<file path="src/rtl/mips_pkg.sv">
// -----------------------------------------------------------------------------
// mips_pkg
// Shared types and constants for the MEM stage slice.
//   WORD_W / REG_ADDR_W : datapath word width and register-file index width
//   branch_type_t       : branch/jump kind carried down the pipeline
//   mem_state_t         : data-memory handshake FSM state
//   em_payload_t        : the E->M pipeline register contents
// -----------------------------------------------------------------------------
package mips_pkg;

    localparam int WORD_W     = 32;
    localparam int REG_ADDR_W = 5;

    typedef enum logic [3:0] {
        BR_NONE = 4'd0,
        BR_BEQ  = 4'd1,
        BR_BNE  = 4'd2,
        BR_J    = 4'd3,
        BR_JAL  = 4'd4
    } branch_type_t;

    typedef enum logic [1:0] {
        MEM_IDLE = 2'd0,
        MEM_REQ  = 2'd1,
        MEM_WAIT = 2'd2
    } mem_state_t;

    // Only the fields that are consumed after the register are kept;
    // mem_access is used at capture time to launch the handshake.
    typedef struct packed {
        logic [WORD_W-1:0]     alu_out;
        logic [WORD_W-1:0]     write_data;
        logic [WORD_W-1:0]     pc_branch;
        logic [WORD_W-1:0]     jump_addr;
        logic [REG_ADDR_W-1:0] write_reg;
        logic                  reg_write;
        logic                  mem_to_reg;
        logic                  mem_write;
        logic                  branch;
        logic                  zero;
        branch_type_t          branch_type;
    } em_payload_t;

endpackage

</file>
<file path="src/rtl/memory_access_stage_if.sv">
// -----------------------------------------------------------------------------
// memory_access_stage_if
// Data-memory request/response bus between the MEM stage and the data memory.
//   req_valid / req_ready : request handshake (stage -> memory)
//   req_we                : 1 = store, 0 = load
//   addr / wdata          : word-aligned byte address and store data
//   rsp_valid / rsp_rdata : response (read data or write ack)
// Modports: master = MEM stage, slave = data memory.
// -----------------------------------------------------------------------------
interface memory_access_stage_if #(
    parameter int ADDR_W = 32,
    parameter int DATA_W = 32
) ();

    logic              req_valid;
    logic              req_ready;
    logic              req_we;
    logic [ADDR_W-1:0] addr;
    logic [DATA_W-1:0] wdata;
    logic              rsp_valid;
    logic [DATA_W-1:0] rsp_rdata;

    modport master (
        output req_valid,
        output req_we,
        output addr,
        output wdata,
        input  req_ready,
        input  rsp_valid,
        input  rsp_rdata
    );

    modport slave (
        input  req_valid,
        input  req_we,
        input  addr,
        input  wdata,
        output req_ready,
        output rsp_valid,
        output rsp_rdata
    );

endinterface

</file>
<file path="src/rtl/dmem_handshake_fsm.sv">
// -----------------------------------------------------------------------------
// dmem_handshake_fsm
// IDLE/REQ/WAIT sequencer for one data-memory access.
//   clk, rst   : clock, synchronous active-high reset
//   start      : launch an access (sampled only in IDLE)
//   req_ready  : memory accepts the request (sampled only in REQ)
//   rsp_valid  : memory response / write ack (sampled only in WAIT)
//   req_valid  : request valid, high throughout REQ
//   stall      : an access is outstanding (state != IDLE)
//   rsp_done   : single-cycle strobe, the response is being consumed this edge
// -----------------------------------------------------------------------------
module dmem_handshake_fsm
    import mips_pkg::*;
(
    input  logic clk,
    input  logic rst,
    input  logic start,
    input  logic req_ready,
    input  logic rsp_valid,
    output logic req_valid,
    output logic stall,
    output logic rsp_done
);

    mem_state_t state_q;
    mem_state_t state_d;

    always_ff @(posedge clk) begin
        if (rst) begin
            state_q <= MEM_IDLE;
        end else begin
            state_q <= state_d;
        end
    end

    // Responses arriving in IDLE or REQ (e.g. stale ones after a reset) are
    // deliberately ignored; only WAIT listens to rsp_valid.
    always_comb begin
        state_d   = state_q;
        req_valid = 1'b0;
        rsp_done  = 1'b0;
        case (state_q)
            MEM_IDLE: begin
                if (start) begin
                    state_d = MEM_REQ;
                end
            end
            MEM_REQ: begin
                req_valid = 1'b1;
                if (req_ready) begin
                    state_d = MEM_WAIT;
                end
            end
            MEM_WAIT: begin
                if (rsp_valid) begin
                    rsp_done = 1'b1;
                    state_d  = MEM_IDLE;
                end
            end
            default: begin
                state_d = MEM_IDLE;
            end
        endcase
    end

    assign stall = (state_q != MEM_IDLE);

endmodule

</file>
<file path="src/rtl/memory_access_stage.sv">
// -----------------------------------------------------------------------------
// memory_access_stage
// Pipeline MEM stage: E->M register, data-memory handshake, branch/jump
// resolution and the M->W payload.
//   clk, rst           : clock, synchronous active-high reset
//   *_e inputs         : Execute-stage results and control
//   dmem (master)      : data-memory request/response bus
//   alu_out_m, read_data_m, write_reg_m, reg_write_m, mem_to_reg_m : M->W
//   stall_m            : freeze IF/ID/EX and hold this stage
//   pc_src_m/pc_target_m : fetch redirect
//   misalign_m         : misaligned access flag
// Optional feature macro: MEM_MISALIGN_TRAP_EN. When defined, a captured
// access whose address is not word aligned never reaches memory and is
// flagged on misalign_m with its writeback suppressed. When undefined,
// misalign_m is 0 and the low two address bits are simply dropped.
// -----------------------------------------------------------------------------
module memory_access_stage
    import mips_pkg::*;
#(
    parameter int ADDR_W = 32,
    parameter int DATA_W = 32
) (
    input  logic                  clk,
    input  logic                  rst,

    input  logic [WORD_W-1:0]     alu_out_e,
    input  logic [WORD_W-1:0]     write_data_e,
    input  logic [REG_ADDR_W-1:0] write_reg_e,
    input  logic                  reg_write_e,
    input  logic                  mem_to_reg_e,
    input  logic                  mem_write_e,
    input  logic                  mem_access_e,
    input  logic                  branch_e,
    input  logic                  zero_e,
    input  logic [WORD_W-1:0]     pc_branch_e,
    input  logic [WORD_W-1:0]     jump_addr_e,
    input  branch_type_t          branch_type_e,

    memory_access_stage_if.master dmem,

    output logic [WORD_W-1:0]     alu_out_m,
    output logic [WORD_W-1:0]     read_data_m,
    output logic [REG_ADDR_W-1:0] write_reg_m,
    output logic                  reg_write_m,
    output logic                  mem_to_reg_m,
    output logic                  stall_m,
    output logic                  pc_src_m,
    output logic [WORD_W-1:0]     pc_target_m,
    output logic                  misalign_m
);

    em_payload_t         em_q;
    em_payload_t         em_d;
    logic [WORD_W-1:0]   read_data_q;
    logic [WORD_W-1:0]   read_data_d;
    logic                start_access;
    logic                rsp_done;
    logic                br_cond;

    // ------------------------------------------------------------------
    // E->M register: loads whenever the stage is not stalled; while a
    // memory access is outstanding the E inputs are ignored.
    // ------------------------------------------------------------------
    always_comb begin
        em_d = em_q;
        if (!stall_m) begin
            em_d.alu_out     = alu_out_e;
            em_d.write_data  = write_data_e;
            em_d.pc_branch   = pc_branch_e;
            em_d.jump_addr   = jump_addr_e;
            em_d.write_reg   = write_reg_e;
            em_d.reg_write   = reg_write_e;
            em_d.mem_to_reg  = mem_to_reg_e;
            em_d.mem_write   = mem_write_e;
            em_d.branch      = branch_e;
            em_d.zero        = zero_e;
            em_d.branch_type = branch_type_e;
        end
    end

    always_ff @(posedge clk) begin
        if (rst) begin
            em_q <= '0;
        end else begin
            em_q <= em_d;
        end
    end

`ifdef MEM_MISALIGN_TRAP_EN
    logic misalign_q;
    logic misalign_d;
    logic addr_misaligned_e;

    assign addr_misaligned_e = (alu_out_e[1:0] != 2'b00);

    always_comb begin
        misalign_d = misalign_q;
        if (!stall_m) begin
            misalign_d = mem_access_e & addr_misaligned_e;
        end
    end

    always_ff @(posedge clk) begin
        if (rst) begin
            misalign_q <= 1'b0;
        end else begin
            misalign_q <= misalign_d;
        end
    end

    // A misaligned access is trapped here and never launches the FSM.
    assign start_access = !stall_m && mem_access_e && !addr_misaligned_e;
    assign misalign_m   = misalign_q;
    assign reg_write_m  = em_q.reg_write & ~stall_m & ~misalign_q;
    assign dmem.addr    = ADDR_W'(em_q.alu_out);
`else
    assign start_access = !stall_m && mem_access_e;
    assign misalign_m   = 1'b0;
    assign reg_write_m  = em_q.reg_write & ~stall_m;
    assign dmem.addr    = ADDR_W'({em_q.alu_out[WORD_W-1:2], 2'b00});
`endif

    // ------------------------------------------------------------------
    // Data-memory handshake
    // ------------------------------------------------------------------
    dmem_handshake_fsm u_fsm (
        .clk       (clk),
        .rst       (rst),
        .start     (start_access),
        .req_ready (dmem.req_ready),
        .rsp_valid (dmem.rsp_valid),
        .req_valid (dmem.req_valid),
        .stall     (stall_m),
        .rsp_done  (rsp_done)
    );

    // Request fields come straight from the held E->M register, so they are
    // stable for as long as the request waits for ready.
    assign dmem.req_we = em_q.mem_write;
    assign dmem.wdata  = DATA_W'(em_q.write_data);

    // Load data is captured on the response edge; a store's response is just
    // a write ack and leaves the previous load data in place.
    always_comb begin
        read_data_d = read_data_q;
        if (rsp_done && !em_q.mem_write) begin
            read_data_d = WORD_W'(dmem.rsp_rdata);
        end
    end

    always_ff @(posedge clk) begin
        if (rst) begin
            read_data_q <= '0;
        end else begin
            read_data_q <= read_data_d;
        end
    end

    // ------------------------------------------------------------------
    // M->W payload
    // ------------------------------------------------------------------
    assign alu_out_m    = em_q.alu_out;
    assign read_data_m  = read_data_q;
    assign write_reg_m  = em_q.write_reg;
    assign mem_to_reg_m = em_q.mem_to_reg;

    // ------------------------------------------------------------------
    // Branch / jump resolution from the registered zero flag
    // ------------------------------------------------------------------
    always_comb begin
        br_cond     = 1'b0;
        pc_target_m = em_q.pc_branch;
        case (em_q.branch_type)
            BR_BEQ: begin
                br_cond = em_q.zero;
            end
            BR_BNE: begin
                br_cond = ~em_q.zero;
            end
            BR_J, BR_JAL: begin
                br_cond     = 1'b1;
                pc_target_m = em_q.jump_addr;
            end
            default: begin
                br_cond = 1'b0;
            end
        endcase
    end

    assign pc_src_m = em_q.branch & br_cond;

endmodule

</file>
<file path="src/flat_wrapper.sv">
// flat-port wrapper written by rule: the top's interface ports become plain ports
module memory_access_stage_flat import mips_pkg::*;
#(
    parameter int ADDR_W = 32,
    parameter int DATA_W = 32
)
  (clk, rst, alu_out_e, write_data_e, write_reg_e, reg_write_e, mem_to_reg_e, mem_write_e, mem_access_e, branch_e, zero_e, pc_branch_e, jump_addr_e, branch_type_e, alu_out_m, read_data_m, write_reg_m, reg_write_m, mem_to_reg_m, stall_m, pc_src_m, pc_target_m, misalign_m, dmem_req_valid, dmem_req_we, dmem_addr, dmem_wdata, dmem_req_ready, dmem_rsp_valid, dmem_rsp_rdata);
  memory_access_stage_if #(.ADDR_W(ADDR_W), .DATA_W(DATA_W)) dmem_i ();
  input  logic clk;
  input  logic rst;
  input  logic [WORD_W-1:0] alu_out_e;
  input  logic [WORD_W-1:0] write_data_e;
  input  logic [REG_ADDR_W-1:0] write_reg_e;
  input  logic reg_write_e;
  input  logic mem_to_reg_e;
  input  logic mem_write_e;
  input  logic mem_access_e;
  input  logic branch_e;
  input  logic zero_e;
  input  logic [WORD_W-1:0] pc_branch_e;
  input  logic [WORD_W-1:0] jump_addr_e;
  input  branch_type_t branch_type_e;
  output logic [WORD_W-1:0] alu_out_m;
  output logic [WORD_W-1:0] read_data_m;
  output logic [REG_ADDR_W-1:0] write_reg_m;
  output logic reg_write_m;
  output logic mem_to_reg_m;
  output logic stall_m;
  output logic pc_src_m;
  output logic [WORD_W-1:0] pc_target_m;
  output logic misalign_m;
  output wire logic [$bits(dmem_i.req_valid)-1:0] dmem_req_valid;
  output wire logic [$bits(dmem_i.req_we)-1:0] dmem_req_we;
  output wire logic [$bits(dmem_i.addr)-1:0] dmem_addr;
  output wire logic [$bits(dmem_i.wdata)-1:0] dmem_wdata;
  input wire logic [$bits(dmem_i.req_ready)-1:0] dmem_req_ready;
  input wire logic [$bits(dmem_i.rsp_valid)-1:0] dmem_rsp_valid;
  input wire logic [$bits(dmem_i.rsp_rdata)-1:0] dmem_rsp_rdata;
  assign dmem_req_valid = dmem_i.req_valid;
  assign dmem_req_we = dmem_i.req_we;
  assign dmem_addr = dmem_i.addr;
  assign dmem_wdata = dmem_i.wdata;
  assign dmem_i.req_ready = dmem_req_ready;
  assign dmem_i.rsp_valid = dmem_rsp_valid;
  assign dmem_i.rsp_rdata = dmem_rsp_rdata;
  memory_access_stage #(.ADDR_W(ADDR_W), .DATA_W(DATA_W)) u_core (.clk(clk), .rst(rst), .alu_out_e(alu_out_e), .write_data_e(write_data_e), .write_reg_e(write_reg_e), .reg_write_e(reg_write_e), .mem_to_reg_e(mem_to_reg_e), .mem_write_e(mem_write_e), .mem_access_e(mem_access_e), .branch_e(branch_e), .zero_e(zero_e), .pc_branch_e(pc_branch_e), .jump_addr_e(jump_addr_e), .branch_type_e(branch_type_e), .dmem(dmem_i), .alu_out_m(alu_out_m), .read_data_m(read_data_m), .write_reg_m(write_reg_m), .reg_write_m(reg_write_m), .mem_to_reg_m(mem_to_reg_m), .stall_m(stall_m), .pc_src_m(pc_src_m), .pc_target_m(pc_target_m), .misalign_m(misalign_m));
endmodule
</file>
<file path="config.mk">
export PLATFORM = ihp-sg13g2
export DESIGN_NAME = memory_access_stage_flat
export DESIGN_NICKNAME = d
export VERILOG_FILES = /design/src/rtl/mips_pkg.sv /design/src/rtl/memory_access_stage_if.sv /design/src/rtl/dmem_handshake_fsm.sv /design/src/rtl/memory_access_stage.sv /design/src/flat_wrapper.sv
export SDC_FILE = /design/constraint.sdc
export NUM_CORES = 1
export LEC_CHECK = 0
export BUFFER_PORTS_ARGS = -buffer_cell sg13g2_buf_4
export CAP_MARGIN = 20
export CORE_AREA = 20 20 207 210
export DETAILED_ROUTE_END_ITERATION = 12
export DIE_AREA = 0 0 227 230
export PLACE_DENSITY = 0.76
export SLEW_MARGIN = 10
export SYNTH_ARGS = -nofsm -noshare
export SYNTH_HDL_FRONTEND = slang
export SYNTH_SLANG_ARGS = --single-unit
</file>
<file path="constraint.sdc">
create_clock -name clk -period 1 [get_ports clk]
set_clock_uncertainty 0.05 [all_clocks]
set_input_delay 0 -clock clk [delete_from_list [all_inputs] [get_ports clk]]
set_output_delay 0 -clock clk [all_outputs]
set_load 0.005 [all_outputs]
</file>
# After elaboration in Yosys (flattened, before gate mapping)
# Cells that the tools add are included.
# totals
reg_bits	176
inputBits	179
output_inout_bits	172
elab_cells	43
# classes
muxes	9
bitwise_logic	4
eq_ne	9
reduce_logical	8
# op_table
cell	n
2-to-1 mux 32 bit	1
== test 4 x 2 -> 1 bit (second input constant)	2
2-to-1 mux 2 bit	3
case mux 2 bit (3 select lines)	1
== test 4 x 1 -> 1 bit (second input constant)	1
== test 4 x 3 -> 1 bit (second input constant)	1
inequality test 2 bit (second input constant)	2
2-to-1 mux 1 bit	3
case mux 1 bit (3 select lines)	1
AND reduction 3 bit	1
AND 1 bit	2
== test 2 x 1 -> 1 bit (second input constant)	1
== test 2 bit (second input constant)	1
logical AND 1 bit	2
zero test 1 bit	2
zero test 2 bit	1
inequality test 2 x 1 -> 1 bit (second input constant)	1
NOT 1 bit	2
nonzero test 2 bit	1
OR reduction 2 bit	1

# Longest topological paths before layout
# Gate-level depths: netlist of the first run.
# logic_depth
depth_word	5
mapped_depth	7
depth_no_buf	4

# Hierarchy
# Synthesis of the first run repeated with hierarchy kept, for this count alone.
# hier_totals
cells_unflattened	924
area_unflattened_um2	15262.6
# modules_own_cells
module	area_each_um2	cells_each	seq_area_each_um2	n_inst
memory_access_stage	15050.4	911	8524.1	1
dmem_handshake_fsm	212.2	13	98.0	1

# Worst setup path after synthesis of the first run
# Ideal clock, no wire load.
# synth_path
path_type	flip-flop to flip-flop
startpoint	register u_core.u_fsm.state_q[1]
endpoint	register u_core.em_q (netlist bit u_core.alu_out_m[20])
stages_incl_launch_ff	8
t_required_ns	0.824
t_arrival_ns	0.661
path_slack_ns	0.163
setup_ns	0.126
n_path_buf	3
synth_period_minus_slack_ns	0.837
path_cell_list	dfrbpq_1 -> nor2_2 -> buf_8 -> inv_8 -> buf_8 -> buf_8 -> nand2_1 -> a21oi_1
# synth_between
elab_chain_cells	1
# synth_lines
item	line_no	source
from (decl)	dmem_handshake_fsm.sv:25	mem_state_t state_q;
from (signal assigned)	dmem_handshake_fsm.sv:32	state_q <= state_d;
nonzero test 2 bit	dmem_handshake_fsm.sv:66	assign stall = (state_q != MEM_IDLE);
to (signal assigned)	memory_access_stage.sv:85	em_q <= em_d;
to (decl)	memory_access_stage.sv:52	em_payload_t em_q;
# No other way between the ends.
# A chain may end at the register's enable or synchronous reset.

# Worst setup path in the final report of the first run
# layout_path
startpoint	register u_core.em_q[1] in the netlist's numbering
endpoint	output port pc_target_m[20]
# layout_between
elab_chain_cells	3
word_cells_on_any_way	4
cone_classes	eq/ne: 2; mux: 1; reduce/logical: 1
# layout_lines
item	line_no	source
== test 4 x 2 -> 1 bit or == test 4 x 3 -> 1 bit (tied branches)	memory_access_stage.sv:173	case (em_q.branch_type)
OR reduction 2 bit *	memory_access_stage.sv:173	
2-to-1 mux 32 bit *	memory_access_stage.sv:173	
to (decl)	flat_wrapper.sv:30	output logic [WORD_W-1:0] pc_target_m;
# Mark *: on every way between the ends. The rest lies on a longest branch, timed or not.

==> results of run 1 <==
-- layer usage --
metal	track usage, %	share of wire, %	vias to the layer above	routed length [um]
Metal1	-	-	4426	-
Metal2	30.9	55	4638	30700
Metal3	17.0	39	364	21900
Metal4	0.670	5.4	0	2990
Metal5	0	0	-	0
-- cell usage after synthesis --
cell type,number,area (um2)
buf_2,25,227
and2_1,1,9.07
nand2_1,284,2060
tielo,1,7.26
nor2_2,1,10.9
buf_1,117,849
nand3_1,32,290
buf_8,24,566
dfrbpq_1,176,8620
a21oi_1,174,1580
inv_8,1,18.1
nor2_1,3,21.8
tiehi,1,7.26
buf_16,3,136
a22oi_1,3,32.5
nor3_1,2,18.1
inv_1,4,21.8
nor2b_2,2,25.4
mux2_1,31,562
nand2b_1,2,18.1
nor2b_1,4,36.3
o21ai_1,32,290
buf_4,4,58.1
mux2_2,3,59.9
-- cell families after synthesis --
logic type | Yosys count | share of synthesized area (%)
AND/OR/NAND/NOR | 331 | 16.0
multiplexers | 34 | 4.01
other | 2 | 0.0935
AO/OA/AOI/OAI | 209 | 12.2
flip-flops | 176 | 55.5
buffers and inverters | 178 | 12.1
-- registers in the layout, summed over array words and instances, names as in the netlist --
name                  count
u_core.em_q              71
u_core.alu_out_m         32
u_core.dmem.wdata        32
u_core.read_data_m       32
u_core.write_reg_m        5
u_core.u_fsm.state_q      2
u_core.dmem.req_we        1
u_core.mem_to_reg_m       1
-- power groups by stage --
stage	combinational, mW	sequential (mW)	clock (mW)
3_3_place_gp	2.17	10.3	0
5_1_grt	4.03	10.3	7.64
2_1_floorplan	1.12	10.2	0
6_report	3.83	10.3	7.29
3_5_place_dp	2.20	10.3	0
4_1_cts	2.82	10.2	7.19
-- cells in the final DEF (no fill, tap or decap) --
cell type | synthesis | layout
a21oi_1 | 174 | 70
a21oi_2 | 0 | 104
a22oi_1 | 3 | 3
and2_2 | 0 | 1
buf_1 | 117 | 46
buf_16 | 3 | 50
buf_2 | 25 | 27
buf_4 | 4 | 353
buf_8 | 24 | 82
dfrbpq_1 | 176 | 170
dfrbpq_2 | 0 | 6
dlygate4sd3_1 | 0 | 178
inv_1 | 4 | 20
inv_16 | 0 | 1
mux2_1 | 31 | 31
mux2_2 | 3 | 3
nand2_1 | 284 | 151
nand2_2 | 0 | 133
nand2b_1 | 2 | 1
nand2b_2 | 0 | 1
nand3_1 | 32 | 32
nor2_1 | 3 | 3
nor2_2 | 1 | 1
nor2b_2 | 2 | 6
nor3_1 | 2 | 1
nor3_2 | 0 | 1
o21ai_1 | 32 | 32
tiehi | 1 | 176
tielo | 1 | 3
-- final cells by class --
type / count / area, um2
tie cells: 179 / 1300
clock inverters: 16 / 87.1
multi-input cells: 574 / 6090
clock buffers: 49 / 1500
repair buffers: 687 / 11300
flip-flops and latches: 176 / 8630
inverters: 5 / 56.2
fillers: 980 / 5600
-- worst max-delay path, cell delays in order, from the launching register on --
cell	delay (ns)
dfrbpq_2	0.19
nor2b_2	0.09
a22oi_1	0.11
buf_2	0.11
buf_8	0.09
buf_16	0.08
mux2_1	0.17
buf_4	0.09
-- timing repair --
item | in CTS | in global routing
setup buffers | 16 | 22
endpoints found under the hold margin | 176 | 0
hold buffers | 178 | 0
setup endpoints to repair | 49 | 192
pin swaps | 3 | 137
resized for setup | 34 | 382
-- path summary, 6_finish.rpt --
kind                           startpoint                    end  slack, ns  cells past startpoint
setup / recovery           u_core.em_q[1]        pc_target_m[20]      -0.34                      7
hold / removal           write_data_e[21]  u_core.dmem.wdata[21]       0.13                      4
setup reg to reg  u_core.u_fsm.state_q[1]        u_core.em_q[62]      -0.10                      9
hold reg to reg           u_core.em_q[66]        u_core.em_q[66]       0.25                      2
==> flow_metrics.py, run 1 <==
metrics = {
    "run_status": {
        "outcome": "finished, violations left",
        "violations": "max-fanout violations, negative setup slack",
    },
    "sta": {
        "finalWorstSetupSlack_ns": -0.342,
        "worst_slew_pin_slew_ns": 0.275,
        "relSlewSlack_pct": 89.0,
        "drv_slew": 0,
        "setup_viol": 96,
        "drv_fanout": 1,
        "grt_setup_unrepaired": "true",
        "period_share_pct": 134,
        "final.setup.tns_ns": -11.61,
        "fmax_mhz": 745,
        "hold_viol_final": 0,
        "min_period_ns": 1.34,
        "hold_ws_ns": 0.134,
    },
    "synth": {
        "syn_area_mm2": 0.0155,
        "syn_area_per_cell_um2": 16.7,
        "synth_cells": 930,
        "synth.distinct_cells": 24,
        "ys_ff_latch": 176,
        "synth-seq-area-share_pct": 55.5,
        "yosys_warnings": 1,
    },
    "floorplan": {
        "dieArea_mm2": 0.0522,
        "well_tap_count": 0,
        "dieWidth_um": 227,
        "rows": 49,
        "start_util_pct": 44.9,
        "die_h_um": 230,
        "ios": 351,
        "core_area_mm2": 0.0346,
    },
    "power_and_ir_drop": {
        "p_sw_mw": 4.21,
        "pwr-share-comb_pct": 17.9,
        "pwr-share-seq_pct": 48.0,
        "finalPower_mw": 21.4,
        "internal-power_mw": 17.2,
        "switching_share_pct": 19.7,
        "total_leakage_power_nw": 753,
        "powerDensity_mw_per_mm2": 738,
        "ir_worst_vdd_mv": 11.1,
        "clockPowerShare_pct": 34.1,
    },
    "global_routing": {
        "grt_pass1_vias": 9091,
        "overflow": 0,
        "antenna_found_initial": 0,
        "grt_pass1_wl_mm": 69.3,
        "grt_max_degree": 17,
        "grt_usage_pct": 11.7,
    },
    "place": {
        "dp_hpwl_mm": 32.0,
        "port_buffers": 347,
        "place_inst": 1409,
        "dpl_cell_area_mm2": 0.0214,
        "gp_congestion": 0.604,
        "dp_slack_ns": -0.0371,
    },
    "clock_network": {
        "clkTransAtPathRegs_ns": 0.03,
        "htreeDepth": 5,
        "clk_latency_ns": 0.37,
        "cts.sinks": 176,
        "clockRootBuffer": "buf_8",
        "cts_tree": "done",
        "cts_buffer_depth": 3,
        "numCtsBuffers": 49,
    },
    "route": {
        "drt_first_iter_violations": 713,
        "firstDrtPassIters": 4,
        "wl_mm": 55.7,
        "via_per_inst": 5.59,
        "antenna_left": 0,
        "via_count": 9428,
        "drcViolationCount": 0,
        "wl_per_cell_um": 33.0,
    },
    "worst_setup_path": {
        "path_class": "flop to primary output",
        "cp.arrival_ns": 1.29,
        "setup.worst_path.start_class": "flop",
        "crit_fanout": 6,
        "crit_required_ns": 0.95,
        "cp-end-kind": "primary output",
    },
    "layout": {
        "design_area_mm2": 0.0290,
        "area_delta_synth_final_pct": 86.6,
        "fin_util_pct": 83.8,
        "diodes": 0,
        "nNetsFinal": 1851,
        "instances_no_fill": 1686,
        "drive_gt1_share_pct": 45.6,
    },
    "hold_path": {
        "hold_class": "input pin to flop",
    },
    "job": {
        "cap_violations": 0,
    },
}
Power figures use the tool's default switching activity.
==> run 2, diff against run 1 <==
- CORE_AREA: 20 20 207 210 -> 20 20 284 156
- DIE_AREA: 0 0 227 230 -> 0 0 304 176
- PLACE_DENSITY: 0.76 -> 0.75
==> flow_metrics.py, run 2 (same netlist as run 1, synthesis figures left out) <==
metrics = {
    "floorplan": {
        "start_util_pct": 44.5,
        "dieArea_mm2": 0.0535,
        "die_h_um": 176,
        "dieWidth_um": 304,
        "well_tap_count": 0,
        "core_area_mm2": 0.0349,
        "ios": 351,
        "rows": 35,
    },
    "sta": {
        "setup_viol": 76,
        "hold_viol_final": 0,
        "finalWorstSetupSlack_ns": -0.388,
        "relSlewSlack_pct": 89.9,
        "grt_setup_unrepaired": "true",
        "drv_fanout": 1,
        "worst_slew_pin_slew_ns": 0.254,
        "fmax_mhz": 721,
        "hold_ws_ns": 0.132,
        "drv_slew": 0,
        "min_period_ns": 1.39,
        "period_share_pct": 139,
    },
    "layout": {
        "diodes": 0,
        "design_area_mm2": 0.0287,
        "layout_common_cells": "buf_4, dlygate4sd3_1, tiehi",
        "nNetsFinal": 1840,
        "largest_reg_flops": 71,
        "drive_gt1_share_pct": 42.8,
        "layout_commonest_cell": "buf_4",
        "seq_area_mm2": 0.00863,
        "instances_no_fill": 1675,
        "multi_input_area_mm2": 0.00589,
        "area_delta_synth_final_pct": 84.7,
        "largest_register": "u_core.em_q",
        "fillers": 1144,
    },
    "route": {
        "firstDrtPassIters": 5,
        "antenna_left": 0,
        "wl_per_cell_um": 30.3,
        "via_count": 8876,
        "via_per_inst": 5.30,
        "drcViolationCount": 0,
        "drt_first_iter_violations": 501,
        "wl_mm": 50.8,
    },
    "worst_setup_path": {
        "cp.arrival_ns": 1.34,
        "cpPeakStageDelay_ns": 0.19,
        "path_buf_inv": 3,
        "crit_family": "buffers and inverters",
        "crit_required_ns": 0.95,
        "crit_fanout": 7,
        "path_class": "flop to primary output",
        "slowest_stage": "dfrbpq_2",
        "setup.worst_path.start_class": "flop",
        "path_cells": "nor2b_2 -> a22oi_1 -> buf_8 -> buf_16 -> mux2_1 -> buf_4",
        "cp-end-kind": "primary output",
    },
    "clock_network": {
        "clk_latency_ns": 0.36,
        "clockRootBuffer": "buf_8",
        "clkTransAtPathRegs_ns": 0.03,
        "numCtsBuffers": 49,
        "cts_buffer_depth": 3,
        "cts_tree": "done",
        "cts.sinks": 176,
        "htreeDepth": 5,
    },
    "power_and_ir_drop": {
        "ir_worst_vdd_mv": 15.7,
        "finalPower_mw": 21.1,
        "total_leakage_power_nw": 762,
        "powerDensity_mw_per_mm2": 735,
    },
    "global_routing": {
        "grt_pass1_vias": 9251,
        "grt_pass1_wl_mm": 71.3,
        "grt_max_degree": 17,
        "overflow": 0,
        "grt_usage_pct": 11.5,
        "antenna_found_initial": 0,
    },
    "job": {
        "cap_violations": 0,
    },
    "hold_path": {
        "hold_class": "input pin to flop",
    },
    "run_status": {
        "violations": "max-fanout violations, negative setup slack",
        "outcome": "finished, violations left",
    },
    "place": {
        "dp_slack_ns": -0.0277,
        "place_inst": 1416,
        "gp_congestion": 0.581,
        "dp_hpwl_mm": 34.4,
        "port_buffers": 347,
        "dpl_cell_area_mm2": 0.0216,
    },
}
[run 2: worst paths after layout]
kind	slack, ns	cells past startpoint	from	end
min	0.13	4	alu_out_e[25]	u_core.alu_out_m[25]
min reg2reg	0.24	2	u_core.em_q[67]	u_core.em_q[67]
max reg2reg	-0.05	8	u_core.u_fsm.state_q[1]	u_core.em_q[20]
max	-0.39	6	u_core.em_q[1]	pc_target_m[2]
[run 2: per-stage QoR]
stage | utilization (%) | TNS [ns]
floorplan | - | 0
global placement | 61.8 | -0.0460
detailed placement | 61.8 | -0.276
CTS | 76.7 | -11.46
global route | 82.3 | -16.82
finish | 82.3 | -12.11
[run 2: final cells by class]
class                      instances  share of cell area (%)
sequential                       176                    30.1
clock buffer                      49                    5.24
multi-input combinational        574                    20.5
timing repair buffer             676                    39.1
clock inverter                    16                   0.304
tie                              179                    4.53
inverter                           5                   0.196
[run 2: report_power, final]
group	internal (mW)	switching, mW
Clock	4.79	2.38
Sequential	10.1	0.212
Combinational	2.27	1.38
[run 2: timing repair]
action | in CTS | in global routing
setup buffers | 13 | 6
hold endpoints to repair | 176 | 0
resized for setup | 82 | 286
hold buffers | 178 | 0
pin swaps | 2 | 84
endpoints found under the setup margin | 46 | 165
[run 2: worst register-to-register path: stages (launching register included)]
cell      delay [ns]
dfrbpq_2        0.19
nor2_2          0.11
buf_8           0.11
buf_8           0.07
buf_16          0.07
buf_16          0.08
buf_16          0.08
nand2_1         0.07
a21oi_1         0.08
[run 2: layer usage]
layer,track usage (%),wire length (um)
Metal2,30.0,29000
Metal3,17.0,20100
Metal4,0.705,1710
Metal5,0,0
==> run 3, diff against run 2 <==
--- a/constraint.sdc
+++ b/constraint.sdc
@@ -4,2 +4,2 @@
 set_output_delay 0 -clock clk [all_outputs]
-set_load 0.005 [all_outputs]
+set_load 0.01 [all_outputs]
==> flow_metrics.py, run 3 (same netlist as run 1, synthesis figures left out) <==
metrics = {
    "sta": {
        "finalWorstSetupSlack_ns": -0.407,
        "drv_fanout": 1,
        "hold_viol_final": 0,
        "grt_setup_unrepaired": "true",
        "setup_viol": 175,
        "relSlewSlack_pct": 88.9,
        "min_period_ns": 1.41,
        "period_share_pct": 141,
        "fmax_mhz": 711,
        "worst_slew_pin_slew_ns": 0.279,
        "drv_slew": 0,
    },
    "layout": {
        "nNetsFinal": 1864,
        "layout_commonest_cell": "buf_4",
        "largest_register": "u_core.em_q",
        "seq_area_mm2": 0.00863,
        "area_delta_synth_final_pct": 91.8,
        "multi_input_area_mm2": 0.00634,
        "design_area_mm2": 0.0298,
        "diodes": 0,
        "layout_common_cells": "buf_4, dlygate4sd3_1, tiehi",
        "drive_gt1_share_pct": 48.9,
        "fillers": 1040,
        "largest_reg_flops": 71,
    },
    "clock_network": {
        "clockRootBuffer": "buf_8",
        "clk_latency_ns": 0.36,
        "cts.sinks": 176,
        "cts_buffer_depth": 3,
        "cts_tree": "done",
        "clkTransAtPathRegs_ns": 0.03,
        "htreeDepth": 5,
        "numCtsBuffers": 49,
    },
    "route": {
        "wl_per_cell_um": 32.3,
        "wl_mm": 54.8,
        "via_per_inst": 5.47,
        "antenna_left": 0,
        "drcViolationCount": 0,
        "drt_first_iter_violations": 554,
        "via_count": 9293,
        "firstDrtPassIters": 5,
    },
    "worst_setup_path": {
        "r2r_cells": 11,
        "cp.arrival_ns": 1.36,
        "crit_family": "buffers and inverters",
        "slowest_stage": "dfrbpq_2",
        "cp.depth": 7,
        "path_class": "flop to primary output",
        "cpPeakStageDelay_ns": 0.20,
        "cp-end-kind": "primary output",
        "setup.worst_path.start_class": "flop",
        "crit_fanout": 8,
        "path_buf_inv": 4,
        "path_cells": "nor2b_1 -> a22oi_1 -> buf_2 -> buf_8 -> buf_16 -> mux2_1 -> buf_4",
        "crit_required_ns": 0.95,
    },
    "global_routing": {
        "grt_pass1_vias": 9355,
        "grt_pass1_wl_mm": 72.5,
        "grt_max_degree": 17,
        "grt_usage_pct": 11.7,
        "antenna_found_initial": 0,
        "overflow": 0,
    },
    "power_and_ir_drop": {
        "powerDensity_mw_per_mm2": 725,
        "ir_worst_vdd_mv": 16.9,
        "finalPower_mw": 21.6,
        "total_leakage_power_nw": 721,
    },
    "floorplan": {
        "die_h_um": 176,
        "well_tap_count": 0,
        "start_util_pct": 44.5,
        "dieWidth_um": 304,
        "dieArea_mm2": 0.0535,
        "rows": 35,
        "core_area_mm2": 0.0349,
        "ios": 351,
    },
    "place": {
        "port_buffers": 347,
        "dp_slack_ns": -0.0975,
        "gp_congestion": 0.580,
        "dp_hpwl_mm": 34.4,
        "dpl_cell_area_mm2": 0.0215,
    },
    "run_status": {
        "violations": "max-fanout violations, negative setup slack",
        "outcome": "finished, violations left",
    },
    "hold_path": {
        "hold_class": "input pin to flop",
        "hold_depth": 4,
    },
    "job": {
        "cap_violations": 0,
    },
}
==> run 3: cell count changes in the layout (fill, tap and decap cells not counted), sizes merged <==
| cell | delta |
|---|---|
| buf | +24 |
==> run 3: layout make-up <==
cell class | instances | share of cell area (%)
multi-input cells | 574 | 21.3
inverters | 5 | 0.189
flip-flops and latches | 176 | 29.0
tie cells | 179 | 4.36
clock buffers | 49 | 5.05
repair buffers | 700 | 39.8
clock inverters | 16 | 0.292
==> run 3: worst paths after layout <==
| check | from | slack [ns] | end |
|---|---|---|---|
| min reg2reg | u_core.dmem.wdata[11] | 0.24 | u_core.dmem.wdata[11] |
| max | u_core.em_q[1] | -0.41 | pc_target_m[14] |
| max reg2reg | u_core.u_fsm.state_q[1] | -0.15 | u_core.em_q[70] |
| min | jump_addr_e[17] | 0.13 | u_core.em_q[31] |
==> run 3: worst min-delay path: cells and delay by family <==
family / cells / cell delay, ns
buf+inv: 2 / 0.45
compound gates: 1 / 0.05
simple gates: 1 / 0.03
==> run 3: metal layers <==
layer | GRT usage (%) | vias up | wire length (um)
Metal5 | 0 | - | 10
Metal4 | 0.235 | 2 | 2370
Metal3 | 17.2 | 348 | 20600
Metal2 | 31.2 | 4479 | 31900
Metal1 | - | 4464 | -
==> run 3: repair_timing <==
action | in CTS | in global routing
resized for setup | 86 | 424
hold buffers | 178 | 0
pin swaps | 11 | 175
setup buffers | 21 | 30
setup endpoints to repair | 52 | 197
endpoints found under the hold margin | 176 | 0
==> run 3: metrics by stage <==
stage / utilization (%) / hold slack (ns) / setup TNS [ns] / instances
2_1_floorplan: - / 0.0533 / 0 / 1107
3_3_place_gp: 61.7 / 0.117 / 0 / 1412
3_5_place_dp: 61.8 / 0.120 / -1.34 / 1413
4_1_cts: 76.8 / 0.0941 / -11.57 / 1676
5_1_grt: 85.4 / 0.102 / -28.95 / 1699
6_report: 85.4 / 0.135 / -20.91 / 1699
==> run 3: power breakdown <==
| part | internal, mW | switching [mW] |
|---|---|---|
| combinational | 2.48 | 1.59 |
| clock | 4.80 | 2.43 |
| sequential | 10.1 | 0.250 |
